File: src/rtl/register_bank.sv
// Eight-entry general-purpose register bank with a shared write bus and
// per-register write enables; every register is visible on its own output.
module register_bank #(
   parameter int unsigned DATA_WIDTH = 16
) (
   input  logic                  clk,
   input  logic                  rst,
   input  logic [7:0]            en,
   input  logic [DATA_WIDTH-1:0] to_dest_reg,
   output logic [DATA_WIDTH-1:0] q0,
   output logic [DATA_WIDTH-1:0] q1,
   output logic [DATA_WIDTH-1:0] q2,
   output logic [DATA_WIDTH-1:0] q3,
   output logic [DATA_WIDTH-1:0] q4,
   output logic [DATA_WIDTH-1:0] q5,
   output logic [DATA_WIDTH-1:0] q6,
   output logic [DATA_WIDTH-1:0] q7
);

   logic [DATA_WIDTH-1:0] regs_q [8];
   logic [DATA_WIDTH-1:0] regs_d [8];

   // Multi-hot enables are legal: every selected entry takes the same bus value.
   always_comb begin
      for (int i = 0; i < 8; i++) begin
         regs_d[i] = en[i] ? to_dest_reg : regs_q[i];
      end
   end

   always_ff @(posedge clk) begin
      for (int i = 0; i < 8; i++) begin
         if (rst) begin
            regs_q[i] <= '0;
         end else begin
            regs_q[i] <= regs_d[i];
         end
      end
   end

   assign q0 = regs_q[0];
   assign q1 = regs_q[1];
   assign q2 = regs_q[2];
   assign q3 = regs_q[3];
   assign q4 = regs_q[4];
   assign q5 = regs_q[5];
   assign q6 = regs_q[6];
   assign q7 = regs_q[7];

endmodule

File: config.mk
export PLATFORM = asap7
export DESIGN_NAME = register_bank
export DESIGN_NICKNAME = d
export VERILOG_FILES = /design/src/rtl/register_bank.sv
export SDC_FILE = /design/constraint.sdc
export NUM_CORES = 1
export LEC_CHECK = 0
export BUFFER_PORTS_ARGS = -buffer_cell BUFx2_ASAP7_75t_R
export CORE_MARGIN = 2
export CORE_UTILIZATION = 59
export CORNER = TC
export CTS_CLUSTER_DIAMETER = 10
export DETAILED_ROUTE_END_ITERATION = 8
export PLACE_DENSITY = 0.88
export SYNTH_ARGS = -nofsm -noshare
export SYNTH_HDL_FRONTEND = slang
export SYNTH_SLANG_ARGS = --single-unit
export TNS_END_PERCENT = 50
File: constraint.sdc
# times in ps, capacitances in fF
create_clock -name clk -period 180 [get_ports clk]
set_clock_uncertainty 20 [all_clocks]
set_input_delay 27 -clock clk [delete_from_list [all_inputs] [get_ports clk]]
set_output_delay 27 -clock clk [all_outputs]
set_load 1 [all_outputs]
File: asap7_excerpts/config.mk
# Some lines of asap7/config.mk
# The design's config.mk overrides what is set with ?=.
export DONT_USE_CELLS          = *x1p*_ASAP7* *xp*_ASAP7*
export DONT_USE_CELLS          += SDF* ICG*
export MIN_ROUTING_LAYER       ?= M2
export MIN_CLK_ROUTING_LAYER   ?= M4
export MAX_ROUTING_LAYER       ?= M7
File: asap7_excerpts/tech.lef
# Some lines of asap7/lef/asap7_tech_1x_201209.lef
LAYER M1
  TYPE ROUTING ;
  DIRECTION VERTICAL ;
  PITCH 0.036 ;
  WIDTH 0.018 ;
END M1
LAYER M2
  TYPE ROUTING ;
  DIRECTION HORIZONTAL ;
  WIDTH 0.018 ;
  PITCH 0.045 0.036 ;
END M2
LAYER M3
  TYPE ROUTING ;
  DIRECTION VERTICAL ;
  PITCH 0.036 ;
  WIDTH 0.018 ;
END M3
LAYER M4
  TYPE ROUTING ;
  DIRECTION HORIZONTAL ;
  PITCH 0.048 ;
  WIDTH 0.024 ;
END M4
LAYER M5
  TYPE ROUTING ;
  DIRECTION VERTICAL ;
  PITCH 0.048 ;
  WIDTH 0.024 ;
END M5
LAYER M6
  TYPE ROUTING ;
  DIRECTION HORIZONTAL ;
  PITCH 0.064 ;
  WIDTH 0.032 ;
END M6
LAYER M7
  TYPE ROUTING ;
  DIRECTION VERTICAL ;
  PITCH 0.064 ;
  WIDTH 0.032 ;
  TYPE ROUTING ;
  DIRECTION VERTICAL ;
END M7
# Some lines of asap7/lef/asap7sc7p5t_28_R_1x_220121a.lef
SITE asap7sc7p5t
  CLASS CORE ;
  SIZE 0.054 BY 0.270 ;
END asap7sc7p5t
File: asap7_excerpts/setRC.tcl
# Some lines of asap7/setRC.tcl
# kohm/um and fF/um, for estimates until the routed wires are extracted.
set_layer_rc -layer M2 -resistance 4.62311E-02 -capacitance 1.84542E-01
set_layer_rc -layer M3 -resistance 3.63251E-02 -capacitance 1.53955E-01
set_layer_rc -layer M4 -resistance 2.03083E-02 -capacitance 1.89434E-01
set_layer_rc -layer M5 -resistance 1.93005E-02 -capacitance 1.71593E-01
set_layer_rc -layer M6 -resistance 1.18619E-02 -capacitance 1.76146E-01
set_layer_rc -layer M7 -resistance 1.25311E-02 -capacitance 1.47030E-01
set_wire_rc -signal -resistance 3.23151E-02 -capacitance 1.73323E-01
set_wire_rc -clock -resistance 5.13971E-02 -capacitance 1.44549E-01
File: asap7_excerpts/cells.lib
/* Excerpt of the cell library that the flow read, with its values unchanged. Cells: for some kinds
   of gate, the type with the most instances after synthesis (run 1). It also covers part of the
   worst setup path after synthesis (run 1). Delay tables are given for some arcs of that path, cut
   to the rows and columns near its slews and loads. The other tables are samples, cut to their
   first index points. Units and nominal conditions, the same in each file, are given once.
   Everything else is left out. */
/* asap7/lib/NLDM/asap7sc7p5t_AO_RVT_TT_nldm_211120.lib.gz */
library (asap7sc7p5t_AO_RVT_TT_nldm_211120) {
  delay_model : table_lookup;
  capacitive_load_unit (1,ff);
  leakage_power_unit : "1pW";
  time_unit : "1ps";
  voltage_unit : "1V";
  input_threshold_pct_fall : 50;
  input_threshold_pct_rise : 50;
  nom_temperature : 25;
  nom_voltage : 0.7;
  output_threshold_pct_fall : 50;
  output_threshold_pct_rise : 50;
  slew_lower_threshold_pct_fall : 10;
  slew_lower_threshold_pct_rise : 10;
  slew_upper_threshold_pct_fall : 90;
  slew_upper_threshold_pct_rise : 90;
  operating_conditions (PVT_0P7V_25C) {
    process : 1;
    temperature : 25;
    voltage : 0.7;
  }
  lu_table_template (delay_template_7x7_x1) {
    variable_1 : input_net_transition;
    variable_2 : total_output_net_capacitance;
  }
  cell (AOI21x1_ASAP7_75t_R) {
    area : 0.11664;
    leakage_power () {
      value : 126.959;
    }
    pin (Y) {
      direction : output;
      function : "(!A1 * !B) + (!A2 * !B)";
      max_capacitance : 23.04;
      timing () {
        related_pin : "A2";
        timing_sense : negative_unate;
        timing_type : combinational;
        cell_rise (delay_template_7x7_x1) {
          index_1 ("5, 10");
          index_2 ("0.36, 0.72");
          values ( \
            "8.81627, 10.2534", \
            "10.205, 11.6247" \
          );
        }
      }
    }
    pin (A1) {
      direction : input;
      capacitance : 1.11252;
    }
    pin (A2) {
      direction : input;
      capacitance : 0.963289;
    }
    pin (B) {
      direction : input;
      capacitance : 1.13437;
    }
  }
}
/* asap7/lib/NLDM/asap7sc7p5t_INVBUF_RVT_TT_nldm_220122.lib.gz */
library (asap7sc7p5t_INVBUF_RVT_TT_nldm_211120) {
  lu_table_template (delay_template_7x7_x1) {
    variable_1 : input_net_transition;
    variable_2 : total_output_net_capacitance;
  }
  cell (BUFx2_ASAP7_75t_R) {
    area : 0.0729;
    pin (Y) {
      direction : output;
      function : "A";
      max_capacitance : 92.16;
      timing () {
        related_pin : "A";
        timing_sense : positive_unate;
        timing_type : combinational;
        cell_fall (delay_template_7x7_x1) {
          index_1 ("5, 10");
          index_2 ("2.88, 5.76, 11.52");
          values ( \
            "21.5177, 26.7805, 36.4587", \
            "23.2247, 28.4881, 38.1668" \
          );
        }
      }
    }
    pin (A) {
      direction : input;
      capacitance : 0.534279;
    }
  }
}
/* asap7/lib/NLDM/asap7sc7p5t_SEQ_RVT_TT_nldm_220123.lib */
library (asap7sc7p5t_SEQ_RVT_TT_nldm_220123) {
  power_lut_template (passive_power_template_7x1) {
    variable_1 : input_transition_time;
  }
  cell (DFFHQNx1_ASAP7_75t_R) {
    area : 0.2916;
    leakage_power () {
      value : 229.737;
    }
    pin (QN) {
      direction : output;
      function : "IQN";
      max_capacitance : 46.08;
    }
    pin (CLK) {
      direction : input;
      capacitance : 0.474736;
      internal_power () {
        when : "(!D * !QN)";
        fall_power (passive_power_template_7x1) {
          index_1 ("5, 10, 20");
          values ( \
            "0.573837, 0.570405, 0.564506" \
          );
        }
      }
    }
    pin (D) {
      direction : input;
      capacitance : 0.558822;
    }
    ff (IQN,IQNN) {
      clocked_on : "CLK";
      next_state : "!D";
    }
  }
}
/* asap7/lib/NLDM/asap7sc7p5t_SIMPLE_RVT_TT_nldm_211120.lib.gz */
library (asap7sc7p5t_SIMPLE_RVT_TT_nldm_211120) {
  lu_table_template (delay_template_7x7_x1) {
    variable_1 : input_net_transition;
    variable_2 : total_output_net_capacitance;
  }
  cell (NAND2x1_ASAP7_75t_R) {
    area : 0.08748;
    leakage_power () {
      value : 91.2355;
    }
    pin (Y) {
      direction : output;
      function : "(!A) + (!B)";
      max_capacitance : 46.08;
    }
    pin (A) {
      direction : input;
      capacitance : 0.990183;
    }
    pin (B) {
      direction : input;
      capacitance : 0.990331;
    }
  }
  cell (OR2x2_ASAP7_75t_R) {
    area : 0.08748;
    pin (Y) {
      direction : output;
      function : "(A) + (B)";
      max_capacitance : 92.16;
      timing () {
        related_pin : "A";
        timing_sense : positive_unate;
        timing_type : combinational;
        cell_fall (delay_template_7x7_x1) {
          index_1 ("20, 40");
          index_2 ("1.44, 2.88");
          values ( \
            "27.2694, 30.695", \
            "31.9169, 35.3714" \
          );
        }
      }
    }
    pin (A) {
      direction : input;
      capacitance : 0.506717;
    }
    pin (B) {
      direction : input;
      capacitance : 0.520764;
    }
  }
}
=== After elaboration in Yosys (flattened, before gate mapping) ===
Memory sizes are Yosys's and may differ from the RTL's.
Cells that the tools add are included.

* Flip-flop bits (word level): 0
* RAM bits: 128
* Input port bits: 26
* Output and inout port bits: 128
* Logic and storage cells: 28
* Memories: 1

* Muxes and demuxes: 19
* Bitwise logic cells: 8

{| class="wikitable"
|+ Memory list
! name !! words !! width !! read ports !! clocked after memory_dff !! write ports !! RTL line !! text
|-
| regs_q || 8 || 16 || 8 || 0 || 8 || 20 || <nowiki>logic [DATA_WIDTH-1:0] regs_q [8];</nowiki>
|}

{| class="wikitable"
|+ Operators with widths
! operator !! count
|-
| $mux 16 || 16
|-
| $or 1x1->1 || 8
|-
| $mux 1 || 3
|}

=== Longest topological paths before layout ===
Gate-level depths: netlist (run 1).

* Depth after elaboration: 3
* Mapped depth: 3
* Gate-level depth less buffers: 2

=== Worst setup path after synthesis (run 1) ===
Ideal clock, no wire load.

* Path type: in2reg
* Start point: input port en[0]
* End point: memory regs_q[0][10]
* Setup time: 20.6 ps
* Arrival: 88.2 ps
* Data required time: 139.4 ps
* Setup slack: 51.3 ps
* Stages: 3
* Path buffers: 1
* Cell sequence: BUFx2 > OR2x2 > AOI21x1

{| class="wikitable"
|+ RTL lines
! what !! RTL line !! text
|-
| start: declaration || 8 || <nowiki>input logic [7:0] en,</nowiki>
|-
| end: declaration || 20 ||
|}

=== Use of the excerpt's cells after synthesis (run 1) ===
{| class="wikitable"
|+ Cells by type
! cell type !! count !! area (um2)
|-
| DFFHQNx1 || 128 || 37.325
|-
| AOI21x1 || 128 || 14.930
|-
| NAND2x1 || 128 || 11.197
|-
| OR2x2 || 128 || 11.197
|-
| BUFx2 || 22 || 1.604
|-
| other types (5) || 160 || 10.760
|-
| total || 694 || 87.013
|}

=== Slew, load and delay along the worst setup path after synthesis (run 1) ===
Ideal clock, no wire load.

* Path type: in2reg
* Input arrival: 27.0 ps

{| class="wikitable"
|+ Arc by arc
! cell type !! pins !! transitions !! input transition (ps) !! load capacitance (fF) !! arc delay (ps)
|-
| BUFx2 || A to Y || fall to fall || 0.0 || 5.07 || 23.8
|-
| OR2x2 || A to Y || fall to fall || 21.4 || 0.96 || 26.5
|-
| AOI21x1 || A2 to Y || fall to rise || 9.7 || 0.56 || 10.9
|}

* Arrival: 88.2 ps
* Data required time: 139.4 ps
* Setup slack: 51.3 ps

==> results of run 1 <==
[final timing paths]
check | to | cells after the start | startpoint
max reg2reg | regs_q[1][6] | 3 | regs_q[1][6]
min reg2reg | regs_q[1][54] | 2 | regs_q[1][54]
max | q4[4] | 2 | regs_q[1][4]
min | regs_q[1][61] | 5 | en[7]
[metrics by stage]
| stage | area, um2 | power [mW] | TNS (ps) | hold WS (ps) | cells |
|---|---|---|---|---|---|
| 6_report | 111 | 2.14 | -4312 | 1.04 | 1024 |
| 5_1_grt | 111 | 2.18 | -5406 | -0.878 | 1024 |
| 4_1_cts | 110 | 2.14 | -4516 | 0.0119 | 1017 |
| 3_5_place_dp | 97.2 | 1.24 | 0 | 40.1 | 905 |
| 3_3_place_gp | 97.2 | 1.23 | 0 | 40.7 | 905 |
| 2_1_floorplan | 87.0 | 1.16 | 0 | 21.3 | 694 |
[final cells by class]
type	instances	area [um2]
repair buffers	264	22.8
clock inverters	2	0.146
well taps	88	2.57
flip-flops and latches	128	37.3
clock buffers	30	4.97
inverters	128	5.60
multi-input cells	384	37.3
fillers	608	32.3
[routing by layer]
metal	vias up	track usage (%)	share of wire (%)
M1	2497	-	-
M2	3262	19.8	34
M3	416	20.6	49
M4	106	4.25	13
M5	0	3.38	4.6
M6	0	0	0
M7	-	0	0
[cell families (layout without fill, tap and decap cells)]
group | count (synthesis) | count (layout)
simple gates | 256 | 256
flops | 128 | 128
buf+inv | 182 | 424
compound gates | 128 | 128
[power breakdown]
group          switching [mW]  total (mW)  internal (mW)
clock                   0.323       0.869          0.546
sequential             0.0256       0.921          0.896
combinational           0.179       0.345          0.167
total                   0.527        2.14           1.61
[layout by cell type, fill, tap and decap left out]
cell      Yosys  routed
BUFx3        17     146
INVx1       128     128
NAND2x1     128     128
OR2x2       128     128
AOI21x1     128     128
DFFHQNx1    128     128
BUFx2        22     105
BUFx10        0      21
BUFx6f        1      17
BUFx4f        1       3
INVx3         0       2
BUFx4         0       1
BUFx5         0       1
[repair_timing]
| item | 4_1_cts | 5_1_grt |
|---|---|---|
| setup buffers | 7 | 5 |
| gates resized for setup | 128 | 0 |
| hold buffers | 73 | 2 |
| pin swaps | 0 | 0 |
| hold endpoints to repair | 128 | 2 |
| endpoints found under the setup margin | 128 | 128 |
[worst register-to-register path, stage by stage (launching register included)]
cell      delay, ps
DFFHQNx1         54
OR2x2            29
AOI21x1          13
BUFx2            23
==> impl_metrics.env, run 1 <==
export IMPL_clock_fmax_ghz=4.52
export IMPL_grt_overflow_total=0
export IMPL_worst_ep_required_time_ps=133
export IMPL_relSlewSlack_pct=74.6
export IMPL_first_global_vias=6063
export IMPL_cp_max_fo=2
export IMPL_syn_instance_count=694
export IMPL_avgSynthCellArea_um2=0.125
export IMPL_powerDensity_nw_per_um2=19300
export IMPL_core_area_um2=143
export IMPL_crit_slowest_cell="DFFHQNx1"
export IMPL_path_cells="INVx1, BUFx3"
export IMPL_crit_buf_inv=2
export IMPL_dieWidth_um=16.1
export IMPL_top_regs="regs_q: 128 flops"
export IMPL_vias=6281
export IMPL_wl_m4_um=264
export IMPL_ys_types=10
export IMPL_layout_drive_gt1_share_pct=45.3
export IMPL_crit_arrival_ps=174
export IMPL_cp_start_kind="register"
export IMPL_maxCapViolCount=0
export IMPL_nNetsFinal=949
export IMPL_antenna_cells_inserted=0
export IMPL_grt_use_total_pct=9.90
export IMPL_drtPass1Iterations=4
export IMPL_fin_util_pct=77.4
export IMPL_yosysWarningCount=1
export IMPL_drc=0
export IMPL_tightest_slew_ps=81.3
export IMPL_worstHoldPathType="input pin to register"
export IMPL_cp_top_family="flip-flops"
export IMPL_dpl_hpwl_mm=1.43
export IMPL_top_register="regs_q"
export IMPL_routed_wl_mm=2.11
export IMPL_clock_sinks=128
export IMPL_setup_viol=128
export IMPL_yosysTopAreaCell="DFFHQNx1"
export IMPL_fin_crit_ps=221
export IMPL_m2_length_um=707
export IMPL_synthFlopType="DFFHQNx1"
export IMPL_via_per_inst=6.13
export IMPL_die_h_um=16.1
export IMPL_wl_m3_mm=1.04
export IMPL_grt_max_degree=33
export IMPL_slew_violations=0
export IMPL_synth_xor_area_share_pct=0
export IMPL_ys_seq_elements=128
export IMPL_clk_pin_slew_worst_paths_ps=14
export IMPL_cts_tree="built"
export IMPL_io_pin_count=154
export IMPL_die_area_um2=261
export IMPL_num_rows=44
export IMPL_violations="setup timing"
export IMPL_final_hold_violation_count=0
export IMPL_cts_max_level=4
export IMPL_synth_compound_area_share_pct=17.2
export IMPL_seq_area_frac_synth_pct=42.9
export IMPL_status="finished, violations left"
export IMPL_cp_end_kind="output port"
export IMPL_synth_common_cells="AOI21x1, DFFHQNx1, INVx1, NAND2x1, OR2x2"
export IMPL_dp_slack_ps=16.3
export IMPL_syn_to_final_growth_pct=27.2
export IMPL_synth_fa_ha_area_share_pct=0
export IMPL_portBuffers=153
export IMPL_netlist_area_leader_share_pct=42.9
export IMPL_cts_buffer_depth=2
export IMPL_leakagePower_nw=107
export IMPL_syn_num_nets=720
export IMPL_crit_type="register to output port"
export IMPL_grt_pass1_wl_mm=3.25
export IMPL_reg2reg_slack_ps=32
export IMPL_place_congestion=0.568
export IMPL_cts_buffers=17
export IMPL_root_buffer="BUFx4"
export IMPL_irDropWorstVdd_mv=6.87
export IMPL_rsz0062_at_grt="true"
export IMPL_wire_per_inst_um=2.06
export IMPL_largest_reg_flops=128
export IMPL_final_setup_worst_slack_ps=-41.4
export IMPL_drt_iter0_markers=153
export IMPL_synthArstFlopShare_pct=0
export IMPL_synthSimpleGateAreaFrac_pct=25.7
export IMPL_clk_latency_ps=82
export IMPL_initial_core_util_pct=60.8
export IMPL_period_share_pct=123
export IMPL_synth_top_cells_by_area="DFFHQNx1, AOI21x1, NAND2x1"
export IMPL_critPathMaxStageDelay_ps=54
export IMPL_synth_comb_area_leader="simple AND/OR/NAND/NOR gates"
export IMPL_ant_nets=0
export IMPL_synth_area_um2=87.0
Note: power is estimated with default switching activity, not from simulation.
==> run 2, diff against run 1 <==
CORE_MARGIN = unset   (was 2)
CORE_UTILIZATION = 45   (was 59)
PLACE_DENSITY = 0.7   (was 0.88)
==> impl_metrics.env, run 2 (same netlist as run 1, synthesis figures left out) <==
export IMPL_status="finished, violations left"
export IMPL_violations="setup timing"
export IMPL_tightest_slew_ps=71.8
export IMPL_grt_overflow_total=0
export IMPL_cts_max_level=4
export IMPL_num_rows=51
export IMPL_grt_pass1_wl_mm=2.89
export IMPL_routed_wl_mm=1.90
export IMPL_cts_tree="built"
export IMPL_reg2reg_slack_ps=24
export IMPL_cp_max_fo=2
export IMPL_top_regs="regs_q: 128 flops"
export IMPL_vias=5971
export IMPL_drtPass1Iterations=3
export IMPL_p_sw_share_pct=23.9
export IMPL_p_sw_mw=0.543
export IMPL_dp_slack_ps=15.6
export IMPL_grt_util_m2_pct=22.1
export IMPL_cell_internal_pwr_mw=1.73
export IMPL_grt_use_total_pct=9.37
export IMPL_drc=0
export IMPL_syn_to_final_growth_pct=27.7
export IMPL_nNetsFinal=936
export IMPL_cp_start_kind="register"
export IMPL_clk_latency_ps=81
export IMPL_ant_nets=0
export IMPL_cts_buffer_depth=2
export IMPL_powerDensity_nw_per_um2=20500
export IMPL_layout_drive_gt1_share_pct=44.5
export IMPL_crit_type="register to output port"
export IMPL_die_h_um=15.9
export IMPL_rsz0062_at_grt="true"
export IMPL_final_setup_worst_slack_ps=-39.1
export IMPL_fin_crit_ps=219
export IMPL_grt_use_m4_pct=3.53
export IMPL_clock_fmax_ghz=4.56
export IMPL_grt_max_degree=33
export IMPL_io_pin_count=154
export IMPL_fillers=1016
export IMPL_dieWidth_um=15.9
export IMPL_path_cells="INVx1, BUFx3"
export IMPL_cts_buffers=17
export IMPL_place_congestion=0.544
export IMPL_drt_iter0_markers=172
export IMPL_worstHoldPathType="input pin to register"
export IMPL_relSlewSlack_pct=77.5
export IMPL_root_buffer="BUFx4"
export IMPL_irDropWorstVdd_mv=7.87
export IMPL_grtUsagem3_pct=17.7
export IMPL_period_share_pct=122
export IMPL_crit_buf_inv=2
export IMPL_antenna_cells_inserted=0
export IMPL_cp_top_family="flip-flops"
export IMPL_crit_arrival_ps=172
export IMPL_core_area_um2=191
export IMPL_portBuffers=153
export IMPL_cp_end_kind="output port"
export IMPL_top_register="regs_q"
export IMPL_die_area_um2=253
export IMPL_crit_slowest_cell="DFFHQNx1"
export IMPL_comb_power_share_pct=14.7
export IMPL_first_global_vias=5597
export IMPL_leakagePower_nw=107
export IMPL_setup_viol=128
export IMPL_clk_pin_slew_worst_paths_ps=14
export IMPL_initial_core_util_pct=45.5
export IMPL_maxCapViolCount=0
export IMPL_largest_reg_flops=128
export IMPL_clkPwrFrac_pct=44.8
export IMPL_final_hold_violation_count=0
export IMPL_via_per_inst=5.83
export IMPL_clock_sinks=128
export IMPL_fin_hold_ws_ps=5.13
export IMPL_fin_util_pct=58.1
export IMPL_power_frac_seq_pct=40.5
export IMPL_grt_busiest_layer="M2"
export IMPL_final_common_cell="BUFx3"
export IMPL_dpl_hpwl_mm=1.22
export IMPL_wire_per_inst_um=1.85
export IMPL_slew_violations=0
export IMPL_worst_ep_required_time_ps=133
export IMPL_critPathMaxStageDelay_ps=56
-- run 2: stage by stage --
stage	cell area, um2	cells	total power [mW]	setup TNS, ps
after floorplan	87.0	694	1.16	0
final	111	1025	2.27	-4246
after CTS	111	1024	2.28	-4577
after global placement	97.8	920	1.23	0
after detailed placement	97.8	920	1.23	0
after global routing	111	1025	2.33	-5453
-- run 2: what timing repair did --
action                                 CTS  global route
hold buffers                            70             0
setup endpoints to repair              128           128
resized for setup                      128             0
setup buffers                            2             1
endpoints found under the hold margin  128             0
-- run 2: final timing paths --
path,start,end,cells past startpoint
max,regs_q[1][32],q6[0],2
min,to_dest_reg[12],regs_q[0][44],5
max reg2reg,regs_q[1][30],regs_q[1][30],4
min reg2reg,regs_q[0][38],regs_q[0][38],2
-- run 2: tightest hold or removal path, delay by kind of cell --
kind            cells  cell delay, ps
compound gates      1              11
simple gates        1              18
buf+inv             3              62
-- run 2: layout make-up --
class	count	area, um2	area share (%)
inverter	128	5.60	5.04
multi-input combinational	384	37.3	33.6
clock buffer	29	5.86	5.27
sequential	128	37.3	33.6
tap	102	2.97	2.68
clock inverter	3	0.248	0.223
timing repair buffer	251	21.8	19.6
-- run 2: metal layers --
layer,share of wire [%],routed length [um]
M2,40,761
M3,46,868
M4,10,197
M5,3.7,71
M6,0,0
M7,0,0
-- run 2: power by group through the flow --
stage | Sequential, mW | Combinational [mW] | Clock [mW]
floorplan | 0.939 | 0.223 | 0
global placement | 0.944 | 0.290 | 0
detailed placement | 0.944 | 0.291 | 0
CTS | 0.920 | 0.337 | 1.03
global route | 0.922 | 0.352 | 1.06
finish | 0.920 | 0.335 | 1.02
